--- config.mk ---
export PLATFORM = ihp-sg13g2
export DESIGN_NAME = param_tiny_processor
export DESIGN_NICKNAME = d
export VERILOG_FILES = /design/src/rtl/tp_pkg.sv /design/src/rtl/tp_prog_mem.sv /design/src/rtl/param_tiny_processor.sv
export SDC_FILE = /design/constraint.sdc
export NUM_CORES = 1
export LEC_CHECK = 0
export BUFFER_PORTS_ARGS = -buffer_cell sg13g2_buf_2
export CORE_UTILIZATION = 39
export CTS_CLUSTER_SIZE = 6
export DETAILED_ROUTE_END_ITERATION = 7
export GPL_TIMING_DRIVEN = 0
export HOLD_SLACK_MARGIN = 0.05
export PLACE_DENSITY = 0.61
export SETUP_SLACK_MARGIN = 0.05
export SYNTH_ARGS = -nofsm -noshare
export SYNTH_HDL_FRONTEND = slang
export SYNTH_SLANG_ARGS = --single-unit
export TNS_END_PERCENT = 5
--- constraint.sdc ---
create_clock -name clock -period 1.5 [get_ports clock]
set_input_delay 0.075 -clock clock [delete_from_list [all_inputs] [get_ports clock]]
set_output_delay 0.075 -clock clock [all_outputs]
set_load 0.03 [all_outputs]
--- src/rtl/tp_pkg.sv ---
`default_nettype none
// ============================================================================
// Module      : tp_pkg
// Description : Shared opcodes, FSM state encoding and decode control word
//               for the parametrised tiny accumulator processor.
// Revision    : 1.0 - initial release
// ============================================================================
package tp_pkg;

   // Opcodes: dest <= src + IMM unless noted
   localparam logic [3:0] OP_MOVA  = 4'h0;  // A   <= 0 + I
   localparam logic [3:0] OP_MOVB  = 4'h1;  // B   <= 0 + I
   localparam logic [3:0] OP_MOVAB = 4'h2;  // A   <= B + I
   localparam logic [3:0] OP_MOVBA = 4'h3;  // B   <= A + I
   localparam logic [3:0] OP_ADDA  = 4'h4;  // A   <= A + I
   localparam logic [3:0] OP_ADDB  = 4'h5;  // B   <= B + I
   localparam logic [3:0] OP_INA   = 4'h6;  // A   <= IN + I
   localparam logic [3:0] OP_INB   = 4'h7;  // B   <= IN + I
   localparam logic [3:0] OP_OUTI  = 4'h8;  // OUT <= 0 + I
   localparam logic [3:0] OP_OUTB  = 4'h9;  // OUT <= B + I
   localparam logic [3:0] OP_JMP   = 4'hA;
   localparam logic [3:0] OP_JNC   = 4'hB;
   localparam logic [3:0] OP_HLT   = 4'hC;
   localparam logic [3:0] OP_JNZ   = 4'hD;
   localparam logic [3:0] OP_NOP   = 4'hE;  // 4'hF decodes as NOP too

   typedef enum logic [2:0] {
      ST_HALT   = 3'd0,
      ST_FETCH  = 3'd1,
      ST_DECODE = 3'd2,
      ST_SELECT = 3'd3,
      ST_EXEC   = 3'd4,
      ST_WB     = 3'd5
   } tp_state_t;

   // Operand source select
   localparam logic [1:0] SEL_ZERO = 2'd0;
   localparam logic [1:0] SEL_A    = 2'd1;
   localparam logic [1:0] SEL_B    = 2'd2;
   localparam logic [1:0] SEL_IN   = 2'd3;

   // Write-back enables {OUT, B, A}
   localparam logic [2:0] WR_NONE = 3'b000;
   localparam logic [2:0] WR_A    = 3'b001;
   localparam logic [2:0] WR_B    = 3'b010;
   localparam logic [2:0] WR_OUT  = 3'b100;

   typedef struct packed {
      logic [2:0] wr_en;
      logic       jump;
      logic       halt;
      logic [1:0] sel;
   } tp_ctrl_t;

endpackage
`default_nettype wire

--- src/rtl/tp_prog_mem.sv ---
`default_nettype none
// ============================================================================
// Module      : tp_prog_mem
// Description : Program store, 2^ADDR_W words; synchronous write,
//               asynchronous read. Contents are deliberately not reset.
// Revision    : 1.0 - initial release
// ============================================================================
module tp_prog_mem #(
   parameter int WORD_W = 8,
   parameter int ADDR_W = 4
) (
   input  logic              clock,
   input  logic              i_we,
   input  logic [ADDR_W-1:0] i_wr_addr,
   input  logic [WORD_W-1:0] i_wr_data,
   input  logic [ADDR_W-1:0] i_rd_addr,
   output logic [WORD_W-1:0] o_rd_data
);

   localparam int c_DEPTH = 1 << ADDR_W;

   logic [WORD_W-1:0] r_mem [c_DEPTH];

   // Loader write port; gating against run state is done by the caller
   always_ff @(posedge clock) begin
      if (i_we) begin
         r_mem[i_wr_addr] <= i_wr_data;
      end
   end

   assign o_rd_data = r_mem[i_rd_addr];

endmodule
`default_nettype wire

--- src/rtl/param_tiny_processor.sv ---
`default_nettype none
// ============================================================================
// Module      : param_tiny_processor
// Description : Multi-cycle accumulator processor (A/B, carry/zero flags,
//               GPIO) with run-time loadable program RAM and a HALT state.
//               Five clocks per instruction: FETCH DECODE SELECT EXEC WB.
// Revision    : 1.0 - initial release
// ============================================================================
module param_tiny_processor
   import tp_pkg::*;
#(
   parameter int DATA_W = 4,
   parameter int ADDR_W = 4
) (
   input  logic                clock,
   input  logic                reset_p,
   input  logic                start,
   input  logic                stop,
   input  logic                prog_we,
   input  logic [ADDR_W-1:0]   prog_addr,
   input  logic [DATA_W+3:0]   prog_data,
   input  logic [DATA_W-1:0]   gpio_in,
   output logic [DATA_W-1:0]   gpio_out,
   output logic                halted,
   output logic [ADDR_W-1:0]   pc_out,
   output logic [1:0]          flags_out
);

   localparam int                c_WORD_W = DATA_W + 4;
   localparam logic [ADDR_W-1:0] c_PC_ONE = ADDR_W'(1);

   tp_state_t         r_state;
   logic              r_halted;
   logic [ADDR_W-1:0] r_pc;
   logic [DATA_W-1:0] r_a;
   logic [DATA_W-1:0] r_b;
   logic [DATA_W-1:0] r_gpio_out;
   logic              r_cf;
   logic              r_zf;
   logic              r_stop_pend;
   logic [3:0]        r_op;
   logic [DATA_W-1:0] r_imm;
   tp_ctrl_t          r_ctrl;
   logic [DATA_W-1:0] r_sel_val;
   logic [DATA_W-1:0] r_res;

   logic [c_WORD_W-1:0] w_word;
   logic [DATA_W:0]     w_sum;
   logic                w_mem_we;
   logic                w_to_halt;

   // Loader writes only land while halted; reset takes priority
   assign w_mem_we  = prog_we && !reset_p && (r_state == ST_HALT);
   assign w_sum     = {1'b0, r_sel_val} + {1'b0, r_imm};
   assign w_to_halt = stop || r_stop_pend || r_ctrl.halt;

   tp_prog_mem #(
      .WORD_W (c_WORD_W),
      .ADDR_W (ADDR_W)
   ) u_prog_mem (
      .clock     (clock),
      .i_we      (w_mem_we),
      .i_wr_addr (prog_addr),
      .i_wr_data (prog_data),
      .i_rd_addr (r_pc),
      .o_rd_data (w_word)
   );

   // Jump/halt conditions are resolved here from the flags of the
   // previous instruction, before this instruction's EXEC updates them.
   function automatic tp_ctrl_t f_decode(input logic [3:0] op,
                                         input logic       cf,
                                         input logic       zf);
      tp_ctrl_t c;
      c = '{wr_en: WR_NONE, jump: 1'b0, halt: 1'b0, sel: SEL_ZERO};
      case (op)
         OP_MOVA:  c.wr_en = WR_A;
         OP_MOVB:  c.wr_en = WR_B;
         OP_MOVAB: begin c.wr_en = WR_A;   c.sel = SEL_B;  end
         OP_MOVBA: begin c.wr_en = WR_B;   c.sel = SEL_A;  end
         OP_ADDA:  begin c.wr_en = WR_A;   c.sel = SEL_A;  end
         OP_ADDB:  begin c.wr_en = WR_B;   c.sel = SEL_B;  end
         OP_INA:   begin c.wr_en = WR_A;   c.sel = SEL_IN; end
         OP_INB:   begin c.wr_en = WR_B;   c.sel = SEL_IN; end
         OP_OUTI:  c.wr_en = WR_OUT;
         OP_OUTB:  begin c.wr_en = WR_OUT; c.sel = SEL_B;  end
         OP_JMP:   c.jump  = 1'b1;
         OP_JNC:   c.jump  = !cf;
         OP_HLT:   c.halt  = 1'b1;
         OP_JNZ:   c.jump  = !zf;
         default:  ;
      endcase
      return c;
   endfunction

   // Sequencer and datapath: one instruction per FETCH..WB pass
   always_ff @(posedge clock) begin
      if (reset_p) begin
         r_state     <= ST_HALT;
         r_halted    <= 1'b1;
         r_pc        <= '0;
         r_a         <= '0;
         r_b         <= '0;
         r_gpio_out  <= '0;
         r_cf        <= 1'b0;
         r_zf        <= 1'b0;
         r_stop_pend <= 1'b0;
         r_op        <= '0;
         r_imm       <= '0;
         r_ctrl      <= '0;
         r_sel_val   <= '0;
         r_res       <= '0;
      end else begin
         case (r_state)
            ST_HALT: begin
               if (start && !stop) begin
                  r_state  <= ST_FETCH;
                  r_halted <= 1'b0;
               end
            end
            ST_FETCH: begin
               r_op    <= w_word[c_WORD_W-1:DATA_W];
               r_imm   <= w_word[DATA_W-1:0];
               r_state <= ST_DECODE;
            end
            ST_DECODE: begin
               r_ctrl  <= f_decode(r_op, r_cf, r_zf);
               r_state <= ST_SELECT;
            end
            ST_SELECT: begin
               case (r_ctrl.sel)
                  SEL_A:   r_sel_val <= r_a;
                  SEL_B:   r_sel_val <= r_b;
                  SEL_IN:  r_sel_val <= gpio_in;
                  default: r_sel_val <= '0;
               endcase
               r_state <= ST_EXEC;
            end
            ST_EXEC: begin
               r_cf    <= w_sum[DATA_W];
               r_res   <= w_sum[DATA_W-1:0];
               r_zf    <= (w_sum[DATA_W-1:0] == '0);
               r_state <= ST_WB;
            end
            ST_WB: begin
               if (r_ctrl.wr_en[0]) r_a        <= r_res;
               if (r_ctrl.wr_en[1]) r_b        <= r_res;
               if (r_ctrl.wr_en[2]) r_gpio_out <= r_res;
               r_pc     <= r_ctrl.jump ? r_res[ADDR_W-1:0] : r_pc + c_PC_ONE;
               r_state  <= w_to_halt ? ST_HALT : ST_FETCH;
               r_halted <= w_to_halt;
            end
            default: begin
               r_state  <= ST_HALT;
               r_halted <= 1'b1;
            end
         endcase

         // A stop seen mid-instruction is remembered until the WB boundary
         if (r_state == ST_WB) begin
            r_stop_pend <= 1'b0;
         end else if (r_state != ST_HALT && stop) begin
            r_stop_pend <= 1'b1;
         end
      end
   end

   assign gpio_out  = r_gpio_out;
   assign halted    = r_halted;
   assign pc_out    = r_pc;
   assign flags_out = {r_zf, r_cf};

endmodule
`default_nettype wire

==> run summary, run 1 <==
sg13g2_dfrbpq_1 takes more of the synthesized area than any other cell. The area overhead of the layout relative to synthesis came out at 25.0%. Measured along the y axis, the die boundary spans 233 µm. The maximum clock path buffer count came out at 3. The detailed router put a total of approximately 15 mm of wire on Metal2. TritonCTS built the clock tree. The final global-route overflow total came out at 0.

The power density over the cells is 765 mW/mm². The die covers around 0.054 mm². The max-cap check violation count is 0. The number of top-level design ports is 32.

The worst reg-to-reg setup slack is roughly 0.12 ns. The count of cell types in the netlist is 34. The minimum clock period is 1.38 ns.

The detailed-route wire length is 28.3 mm. Data on the critical path arrives at its endpoint at 1.63 ns. The worst setup slack after placement came out at -0.347 ns.

IR analysis of the VDD net gives a maximum drop of 12.1 mV. The routability congestion estimate from global placement came out at between 0.4 and 0.5. The worst register-to-register path has a depth of 9.

Tracing the worst setup path back leads to its startpoint at r_state[2]$_SDFFE_PP0P_. The number of detailed-routing iterations run before antenna repair came out at 4. The initial core utilization came out at 40.2%. The floorplan row count came out at 51.

The number of warnings issued by yosys is 1. The maximum fanout along the worst path came out at 8. The first global-routing pass estimated 43.3 mm of wire. The leakage power of the design is ~1300 nW. The startpoint identified for the worst register-to-register timing path is r_state[2]$_SDFFE_PP0P_.

The number of standard cells after synthesis came out at 679. The area fraction of the dominant cell type after synthesis is roughly 56%. The port buffer count came out at 21. The average cell area after synthesis is around 23 µm². The category of the worst setup path capture point is a register.

The mapped netlist covers around 0.015 mm². The critical path capture point is u_prog_mem.r_mem[8][7]$_DFFE_PP_. The number of pins with negative max-slew slack in the final report came out at 0. The worst path required time came out at 1.75 ns. The number of global-route vias before repair was 5969.

The number of failing hold endpoints at the final stage came to 0. The global-route usage over all layers came out at 7.14%. Summed over all nets, the half-perimeter wirelength after detailed placement is 20.8 mm. The number of storage elements in the synthesis netlist is 174. The number of buffers added by the clock tree synthesis step came out at 49. Cells with a size suffix above 1 make up 12.7% of the layout.

Dividing the detail-routed wire length by the instance count gives 28.8 µm. The final reports fail on fanout limit. After the first detailed-routing iteration, the DRC count stood at 272. For this block, the via count after detailed routing is 5510. The run finished, with violations left.

Among all flip-flop cells after synthesis, the most frequent one is sg13g2_dfrbpq_1. The final setup slack of the worst path is 0.121 ns. The residual DRC count came out at 0. The final antenna diode count came out at 0. The horizontal die dimension is 233 µm. The worst setup path is launched from a register. The total length of routed Metal4 wires is slightly below 300 µm. In the layout the commonest cells are 174 x sg13g2_dfrbpq_1, 174 x sg13g2_tiehi, 173 x sg13g2_mux2_1, 62 x sg13g2_buf_1, 46 x sg13g2_buf_8.

After clock tree synthesis, the clock-pin slew on the worst setup and hold paths is around 0.03 ns. Fill cells in the final layout number ~2100. The final clock period utilization by the worst path came out at 91.9%. In the final timing run, aggregate negative setup slack is 0 ns. The upper clock frequency limit came out at 725 MHz. Setup violations remaining at the end of the flow were counted as 0. Setup repair after global routing could not meet its margin everywhere. The worst hold path belongs to the class in2reg. The number of tap cells inserted came out at 0. The number of levels in the clock H-tree came out at 5. The Metal3 wire length is 13.0 mm. The fraction of the yosys area taken by sequential cells came out at 55.8%. The number of clock sinks is 174.

The core outline area came out at about 0.038 mm². The via density per instance came out at 5.60. The worst clock skew on the final layout is approximately 0.0075 ns.

The worst register-to-register path ends at u_prog_mem.r_mem[8][7]$_DFFE_PP_. The critical path is of the reg2reg type. By area the synthesized netlist is led by sg13g2_dfrbpq_1 56%, sg13g2_mux2_1 21%, sg13g2_mux4_1 5.5%, sg13g2_buf_1 2.1%, sg13g2_a21oi_1 1.8%. Entering global routing, the biggest net connects 17 pins. The cell sitting at the root of the clock tree is a sg13g2_buf_8. The max-fanout violation count came out at 1.

The number of antenna violations at the first check in global routing came out at 1. The clock insertion delay at the later pin of the skew report came out at 0.38 ns. The post-route antenna net violation count is 0.

At the pin with the least slew margin, the transition time is 0.469 ns. The worst relative slew slack is between 80% and 90%. The net count of the finished layout came out at 993.
synth_stat cells, types with 16 or more instances:
library cell,n
sg13g2_a21oi_1,31
sg13g2_nor2_1,31
sg13g2_and2_1,19
sg13g2_buf_2,17
sg13g2_dfrbpq_1,174
sg13g2_o21ai_1,20
sg13g2_nor3_1,17
sg13g2_nand2_1,29
sg13g2_mux2_1,173
sg13g2_mux4_1,22
sg13g2_nor2b_1,16
sg13g2_buf_1,45
worst min-delay path by stage:
stage	startpoint	end	slack [ns]	depth (start not counted)
after floorplan	stop	r_stop_pend$_SDFFE_PP0P_	0.19	2
after global placement	r_stop_pend$_SDFFE_PP0P_	r_stop_pend$_SDFFE_PP0P_	0.27	2
after detailed placement	r_stop_pend$_SDFFE_PP0P_	r_stop_pend$_SDFFE_PP0P_	0.28	2
after CTS	gpio_in[1]	r_sel_val[1]$_SDFFE_PP0P_	0.07	4
after global routing	gpio_in[1]	r_sel_val[1]$_SDFFE_PP0P_	0.08	4
final	gpio_in[1]	r_sel_val[1]$_SDFFE_PP0P_	0.09	4
critical path: stages (launching register included):
cell,delay (ns)
sg13g2_dfrbpq_1,0.17
sg13g2_buf_4,0.09
sg13g2_nor2_2,0.10
sg13g2_and4_2,0.25
sg13g2_buf_8,0.10
sg13g2_nand3_1,0.07
sg13g2_buf_4,0.10
sg13g2_nor3_2,0.09
sg13g2_buf_8,0.12
sg13g2_mux2_1,0.16
per-stage QoR:
stage | power (mW) | instance area [µm²] | utilization, % | instances | hold slack [ns]
after floorplan | 9.39 | 16500 | - | 852 | 0.195
after global placement | 9.79 | 16700 | 44.0 | 873 | 0.274
after detailed placement | 9.86 | 16900 | 44.5 | 901 | 0.277
after CTS | 14.7 | 18900 | 49.7 | 979 | 0.0691
after global routing | 15.1 | 19100 | 50.2 | 984 | 0.0795
final | 14.6 | 19100 | 50.2 | 984 | 0.0915
sequential cells by signal, indices dropped and copies added, names as in the netlist:
register and cells:
gpio_out 4, halted 1, pc_out 4, r_a 4, r_b 4, r_cf 1, r_ctrl 7, r_imm 4
r_op 4, r_res 4, r_sel_val 4, r_state 3, r_stop_pend 1, r_zf 1, u_prog_mem.r_mem 128
power by group:
group / switching, mW / internal, mW
clock network: 1.54 / 3.19
logic: 0.692 / 1.05
registers: 0.376 / 7.77
total: 2.60 / 12.0
metal layers:
| metal | global-route usage, % | part of all wire (%) |
|---|---|---|
| Metal5 | 0 | 0 |
| Metal4 | 0.0561 | 1.0 |
| Metal3 | 12.0 | 46 |
| Metal2 | 16.9 | 53 |
cell type report:
| type | count | area [µm²] | area share (%) |
|---|---|---|---|
| plain buffers | 69 | 762 | 3.99 |
| inverters | 10 | 56.2 | 0.295 |
| clock buffers | 49 | 1500 | 7.88 |
| flip-flops and latches | 174 | 8520 | 44.6 |
| tie cells | 174 | 1260 | 6.61 |
| multi-input cells | 425 | 6150 | 32.2 |
| clock inverters | 14 | 76.2 | 0.399 |
| repair buffers | 69 | 766 | 4.01 |
timing repair:
| action | in CTS | in global routing |
|---|---|---|
| hold endpoints to repair | 58 | 0 |
| setup endpoints to repair | 138 | 139 |
| resized for setup | 34 | 26 |
| setup buffers | 1 | 5 |
| pin swaps | 3 | 6 |
| hold buffers | 14 | 0 |
cells by family after synthesis:
kind of cell / Yosys count / synth area share [%]
AND/OR/NAND/NOR: 151 / 8.58
other: 1 / 0.0475
flip-flops: 174 / 55.8
AO/OA/AOI/OAI: 72 / 4.66
multiplexers: 195 / 26.0
buffers and inverters: 79 / 4.23
XOR/XNOR: 7 / 0.665
No activity file was read; power rests on OpenSTA's default activity.
==> inputs of run 2 (changes only) <==
CORE_MARGIN = 20   (was not set)
==> run 2 against run 1 <==
Against the previous run: the run still ends with fanout limit unresolved; clock power is essentially flat; hold slack lost 0.014 ns; wire length grew 0.95%; register-to-register slack is essentially flat; worst setup slack gained 0.0063 ns; flip-flop and latch count is the same; core utilization shrank 0.34 points; critical endpoint is now u_prog_mem.r_mem[1][5]$_DFFE_PP_; highest routed layer unchanged.
==> run summary, run 2 (same netlist as run 1, synthesis figures left out) <==
The run finished, with violations left. The checks that failed: fanout limit. The worst reg-to-reg setup slack is 0.13 ns. The net switching fraction of the power is 17.9%.

The worst path required time is 1.75 ns. The full die area came out at about 0.057 mm². The largest registers in the layout are u_prog_mem.r_mem (128), r_ctrl (7). u_prog_mem.r_mem holds more flip-flops than any other register. The number of buffer and inverter instances along the worst setup path came out at 3. The number of antenna diodes in the final layout is 0.

Once layout is complete, the utilization of the core stands at 49.9%. The final setup violation count came out at 0. The cell-internal power came out at 12.0 mW. The wire length of the first global-routing pass came out at 43.3 mm. The count of cells in the finished layout, fillers not included, comes to 979. The stage delay of the slowest cell on the critical path came out at 0.24 ns. The tree is rooted in a sg13g2_buf_8. The upper clock frequency limit is 728 MHz. The number of antenna violations at the first check in global routing came to 0. The number of top-level design ports came out at 32.

The number of pins with negative max-slew slack in the final report is 0. The analysis attributes to net switching a power of 2.61 mW. The final clock period utilization by the worst path is 91.5%.

The total number of vias is 5555. The maximum number of pins on one net before global-route repair came out at 17. CTS built an H-tree with a depth of 5. The maximum clock path buffer count is 3. The worst hold path begins at gpio_in[3]. Counting stages on the worst path, the most repeated cell is sg13g2_buf_8. The worst setup path is captured at a register. The number of cells traversed by the worst register-to-register path is 8. In the layout the commonest cells are 174 x sg13g2_dfrbpq_1, 174 x sg13g2_tiehi, 173 x sg13g2_mux2_1, 58 x sg13g2_buf_1, 46 x sg13g2_buf_8.

The net count of the finished layout came out at slightly below 1000. The fraction of layout instances using a drive strength above 1 is 12.4%. The number of global-route vias before repair came out at 6024. The share of total power dissipated in combinational logic is between 10% and 20%. The minimum clock period came out at around 1.4 ns. The number of tap cells inserted is 0. The number of flip-flops in the largest register came out at around 130. After detailed routing, the average wire length per cell comes to between 20 and 30 µm. The initial DRC count is 174. The transition time at the pin with the least slew margin is slightly below 0.5 ns.

The leakage power of the design came out at 1330 nW. The port buffer count came out at 21. The maximum resistive drop on vdd came out at 16.8 mV.

Data arrives at the worst endpoint at 1.62 ns. The horizontal die dimension came out at 238 µm. At the end of routability-driven placement, the weighted congestion stood at approximately 0.5. The worst hold path stage count is 4.

Walking the worst path, the cells encountered are buf_4 > nor2_2 > and4_2 > buf_8 > nand3_1 > nor2_1 > buf_8 > mux2_1. In this run the critical register-to-register path is launched from r_state[2]$_SDFFE_PP0P_. The worst hold path terminates at r_sel_val[3]$_SDFFE_PP0P_.

The clock network burns between 30% and 40% of the power. Adding up every negative setup slack in the final design gives 0 ns. The register share of total power came out at 55.7%. The residual DRC count came out at 0.

The detailed-route wire length came out at 28.6 mm. The worst setup slack after placement is -0.453 ns. Including well taps, the total number of placed cells is 901. The worst setup path is of the reg2reg kind. In this run the worst hold path is classified as in2reg. Using the TritonRoute via totals, the vias-per-cell ratio works out to 5.67. The initial utilization of the core area, before any placement, comes to 40.1%. The area overhead of the layout relative to synthesis came out at 24.4%. The floorplan row count is just over 50. The type of element launching the critical path is a register. On the final layout, the worst clock skew is 0.00572 ns. Setup repair after global routing could not meet its margin everywhere. The maximum fanout along the worst path is 8. In this design, the largest share of critical-path delay is due to simple AND/OR/NAND/NOR gates. The post-route antenna net violation count came out at 0. The max-cap check violation count came out at 0. The core outline area is 0.0381 mm². In this run the critical register-to-register path is captured at u_prog_mem.r_mem[1][5]$_DFFE_PP_.

For this run the aggregate overflow at the end of global routing stands at 0. The number of failing hold endpoints at the final stage came out at 0. The wire-length estimate of the detail-placed layout is 20.9 mm.

Global routing used about 6.8% of the available tracks across all layers. The power density over the cells is 769 mW/mm². TritonCTS built the clock tree.

The number of detailed-routing iterations run before antenna repair came out at 4. The later pin in the worst-skew pair is clocked with a latency of 0.37 ns. The number of clock sinks is 174.

Clock-pin slew was measured on the worst setup and hold paths at about 0.030 ns. The number of buffers added by the clock tree synthesis step is 49. The worst relative slew slack is 80.2%.

The slowest stage of the critical path belongs to the cell sg13g2_and4_2. The max-fanout violation count is 1. In this run the vertical extent of the chip is 238 µm. Once routing completed, OpenROAD measured the worst setup slack at 0.127 ns.
==> run 2: cell count changes in the layout (fill, tap and decap cells not counted), sizes merged <==
cell         delta
dlygate4sd3     -2
buf             -3
==> run 2: worst min-delay path: stages <==
cell and delay [ns]:
sg13g2_buf_2 0.05, sg13g2_mux2_1 0.09, sg13g2_a221oi_1 0.08, sg13g2_nor3_1 0.08
==> run 2: power groups by stage <==
stage,clock network [mW],registers (mW),logic (mW)
after detailed placement,0,8.20,1.66
after global placement,0,8.19,1.60
after CTS,4.78,8.15,1.71
after floorplan,0,8.07,1.32
final,4.73,8.14,1.75
after global routing,5.00,8.23,1.91
==> run 2: cell type report <==
class	instances	area [µm²]
timing repair buffer	64	719
sequential	174	8520
inverter	10	56.2
tie	174	1260
buffer	69	746
fill	2080	19100
clock inverter	14	76.2
multi-input combinational	425	6130
clock buffer	49	1500
==> run 2: worst max-delay path by stage <==
stage / start / end / slack (ns) / cells past startpoint
6_report: r_state[2]$_SDFFE_PP0P_ / u_prog_mem.r_mem[1][5]$_DFFE_PP_ / 0.13 / 8
2_1_floorplan: pc_out[1]$_SDFFE_PP0P_ / r_imm[2]$_SDFFE_PP0P_ / 0.24 / 6
4_1_cts: r_state[2]$_SDFFE_PP0P_ / u_prog_mem.r_mem[1][0]$_DFFE_PP_ / 0.005 / 8
3_3_place_gp: r_state[2]$_SDFFE_PP0P_ / u_prog_mem.r_mem[11][0]$_DFFE_PP_ / -0.06 / 8
5_1_grt: r_state[0]$_SDFFE_PP0P_ / u_prog_mem.r_mem[2][4]$_DFFE_PP_ / 0.02 / 8
3_5_place_dp: pc_out[1]$_SDFFE_PP0P_ / r_op[2]$_SDFFE_PP0P_ / -0.45 / 8
==> run 2: metal layers <==
| layer | track usage (%) | wire length (µm) | up-vias |
|---|---|---|---|
| Metal1 | - | - | 2983 |
| Metal2 | 15.5 | 14700 | 2501 |
| Metal3 | 11.8 | 13500 | 71 |
| Metal4 | 0.0381 | 403 | 0 |
| Metal5 | 0 | 0 | - |
==> run 2: stage by stage <==
step | total power, mW | instance area, µm² | hold slack [ns]
after floorplan | 9.39 | 16500 | 0.195
after global placement | 9.79 | 16700 | 0.276
after detailed placement | 9.86 | 16900 | 0.285
after CTS | 14.6 | 18800 | 0.0577
after global routing | 15.1 | 19000 | 0.0609
final | 14.6 | 19000 | 0.0778
==> run 2: repair_timing <==
item	4_1_cts	5_1_grt
setup endpoints to repair	137	144
setup buffers	1	2
hold buffers	12	0
pin swaps	2	6
hold endpoints to repair	56	0
gates resized for setup	24	31
==> inputs of run 3 (changes only) <==
CORE_ASPECT_RATIO = 0.5   (was not set)
PLACE_DENSITY = 0.55   (was 0.61)
==> run 3 against run 2 <==
Against the previous run: the flow still finishes with violations (fanout limit); final cell count down 0.92%; die area rose by 1.7%; clock power grew 39%; final area up 3.1%; total power is 12% higher; global-route usage increased by 0.32 points; highest routed layer is now Metal5; via count about the same.
==> run summary, run 3 (same netlist as run 1, synthesis figures left out) <==
The flow ran to the end, but the final reports show violations. The checks that failed: fanout limit. The number of global-route vias before repair is around 6000.

IR analysis of the VDD net gives a maximum drop of 14.4 mV. The global-route usage over all layers came out at 7.07%. In the finished design, the share of the clock period the worst path needs comes to 94.0%.

The number of pins with negative max-slew slack in the final report is 0. Registers are responsible for 49.5% of the overall power. The post-CTS setup repair buffer count came out at 0. The fraction of layout instances using a drive strength above 1 is 11.6%. The initial core utilization came out at approximately two fifths. The number of buffers added by the clock tree synthesis step came out at 49.

The upper clock frequency limit came out at 709 MHz. STA classifies the critical path endpoint as a register. The total number of vias is approximately 5600. The total power is 16.4 mW.

The clock arrives with 0.00896 ns of skew. The number of clock sinks came out at 174. Summed over all cells, the static leakage comes to 1300 nW. The portion of total power attributed to the clock network is 40.0%. The via density per instance came out at 5.73. In the layout the commonest cells are 174 x sg13g2_tiehi, 173 x sg13g2_mux2_1, 173 x sg13g2_dfrbpq_1, 60 x sg13g2_buf_1, 49 x sg13g2_buf_16. The clock insertion delay at the later pin of the skew report came out at 0.30 ns. The net switching fraction of the power is 17.5%. The path class of the tightest hold or removal check is in2reg. The critical path starts at r_state[0]$_SDFFE_PP0P_. The critical path arrival is 1.58 ns. The hold-critical path endpoint is u_prog_mem.r_mem[12][5]$_DFFE_PP_. The average detailed-routed wire length per instance is ~30 µm. CTS placed an instance of sg13g2_buf_16 at the clock tree root. The cell-internal power came out at roughly 14 mW. The final antenna diode count came out at 0.

The wire length of the first global-routing pass came out at 45.0 mm. The maximum number of pins on one net before global-route repair came out at 17. The worst register-to-register path ends at u_prog_mem.r_mem[11][6]$_DFFE_PP_. The post-route antenna net violation count is 0. The largest registers in the layout are u_prog_mem.r_mem (128), r_ctrl (7). TritonCTS built the clock tree. Routability-driven placement finished with a final weighted congestion of 0.461.

The port buffer count came out at 21. The worst relative slew slack came out at roughly four fifths. The detailed-route wire length is 29.9 mm.

Once detailed placement completed, the half-perimeter wirelength came to 21.1 mm. Setup repair after global routing could not meet its margin everywhere. At the worst endpoint, the required time is 1.67 ns. The floorplan has 36 rows. Global routing finished with a remaining overflow of 0. The die covers between 0.05 and 0.06 mm². The maximum fanout along the worst path is 8. For the worst flop-to-flop path, the logic depth is 8. The max-cap check violation count is 0. The transition time at the pin with the least slew margin is about 0.48 ns. The leading cell type in the layout, fill and taps excluded is sg13g2_tiehi.

The number of detailed-routing iterations run before antenna repair is 4. The number of failing hold endpoints at the final stage is 0. In this run the critical register-to-register path is launched from r_state[0]$_SDFFE_PP0P_.

The final setup violation count came out at 0. Across the placement rows, the number of tap cells is 0. The startpoint of the worst hold path is prog_data[5].

The worst hold path stage count is 2. The initial DRC count came out at 241. Combinational logic burns a little over a tenth of the power. The final setup slack of the worst path came out at approximately 0.090 ns. The area overhead of the layout relative to synthesis came out at 28.2%. The number of top-level design ports is 32. The final sum of negative setup slack came out at 0 ns.

Clock-pin slew was measured on the worst setup and hold paths at roughly 0.02 ns. The residual DRC count came out at 0. The number of flip-flops in the largest register is 128.

The power density over the cells is 839 mW/mm². The core outline area is 0.0380 mm². The worst setup slack after placement came out at -0.426 ns. The number of antenna violations at the first check in global routing is 0.

The die is 320 µm wide. The worst path needs 1.41 ns of the cycle, external delays included. STA classifies the critical path startpoint as a register. The switching power is about 2.9 mW. The worst reg-to-reg setup slack is 0.09 ns. At the end of the flow, the number of nets in the layout was between 900 and 1000. The critical path is of the reg2reg type. The register with the highest flop count is u_prog_mem.r_mem.

The floorplan die height came out at 180 µm. The max-fanout violation count is 1. The number of levels in the clock H-tree is 5. The maximum clock path buffer count is 3.
[run 3: cell count changes in the layout (fill, tap and decap cells not counted), sizes merged]
cell	previous run	this run
buf	170	167
dlygate4sd3	12	6
[run 3: how the worst max path moves through the flow]
stage,end,slack (ns),cells past startpoint
finish,u_prog_mem.r_mem[11][6]$_DFFE_PP_,0.09,8
global route,r_imm[3]$_SDFFE_PP0P_,-0.02,7
CTS,r_b[0]$_SDFFE_PP0P_,0.007,7
detailed placement,r_op[3]$_SDFFE_PP0P_,-0.43,8
global placement,r_imm[3]$_SDFFE_PP0P_,-0.1,6
floorplan,r_imm[2]$_SDFFE_PP0P_,0.24,6
[run 3: metrics by stage]
| step | area, µm² | hold WS [ns] | std cells | util, % |
|---|---|---|---|---|
| floorplan | 16500 | 0.195 | 852 | - |
| global placement | 16700 | 0.277 | 873 | 44.0 |
| detailed placement | 16900 | 0.287 | 901 | 44.5 |
| CTS | 19400 | 0.0526 | 969 | 51.0 |
| global route | 19600 | 0.0603 | 970 | 51.6 |
| finish | 19600 | 0.0719 | 970 | 51.6 |
[run 3: what timing repair did]
action                                  in CTS  in global routing
endpoints found under the setup margin      42                139
hold endpoints to repair                     7                  1
pin swaps                                    1                  4
resized for setup                           18                 30
hold buffers                                 5                  1
[run 3: area by class of cell]
cell class                 instances  area, µm²
tie                              174       1260
timing repair buffer              55        579
multi-input combinational        425       6120
fill                            2044      18400
buffer                            69        755
clock inverter                    14       76.2
clock buffer                      49       2220
sequential                       174       8530
inverter                          10       54.4
[run 3: power by group through the flow]
stage / Sequential (mW) / Combinational, mW / Clock (mW)
after floorplan: 8.07 / 1.32 / 0
after global routing: 8.23 / 1.90 / 6.87
after detailed placement: 8.19 / 1.66 / 0
after CTS: 8.15 / 1.69 / 6.65
after global placement: 8.17 / 1.60 / 0
final: 8.14 / 1.72 / 6.58
[run 3: critical path, stage by stage (launching register included)]
cell and delay, ns:
sg13g2_dfrbpq_1 0.18, sg13g2_buf_8 0.08, sg13g2_nor2_2 0.10, sg13g2_and4_1 0.18, sg13g2_buf_8 0.09, sg13g2_nand3_1 0.19
sg13g2_nor2_1 0.16, sg13g2_buf_8 0.14, sg13g2_mux2_1 0.16
[run 3: metal layers]
metal / share of wire, % / vias up / wire (µm) / global-route usage, %
Metal1: - / 2966 / - / -
Metal4: 0.96 / 2 / 288 / 0
Metal3: 46 / 82 / 13800 / 11.9
Metal5: 0.023 / - / 7 / 0
Metal2: 53 / 2509 / 15800 / 16.9
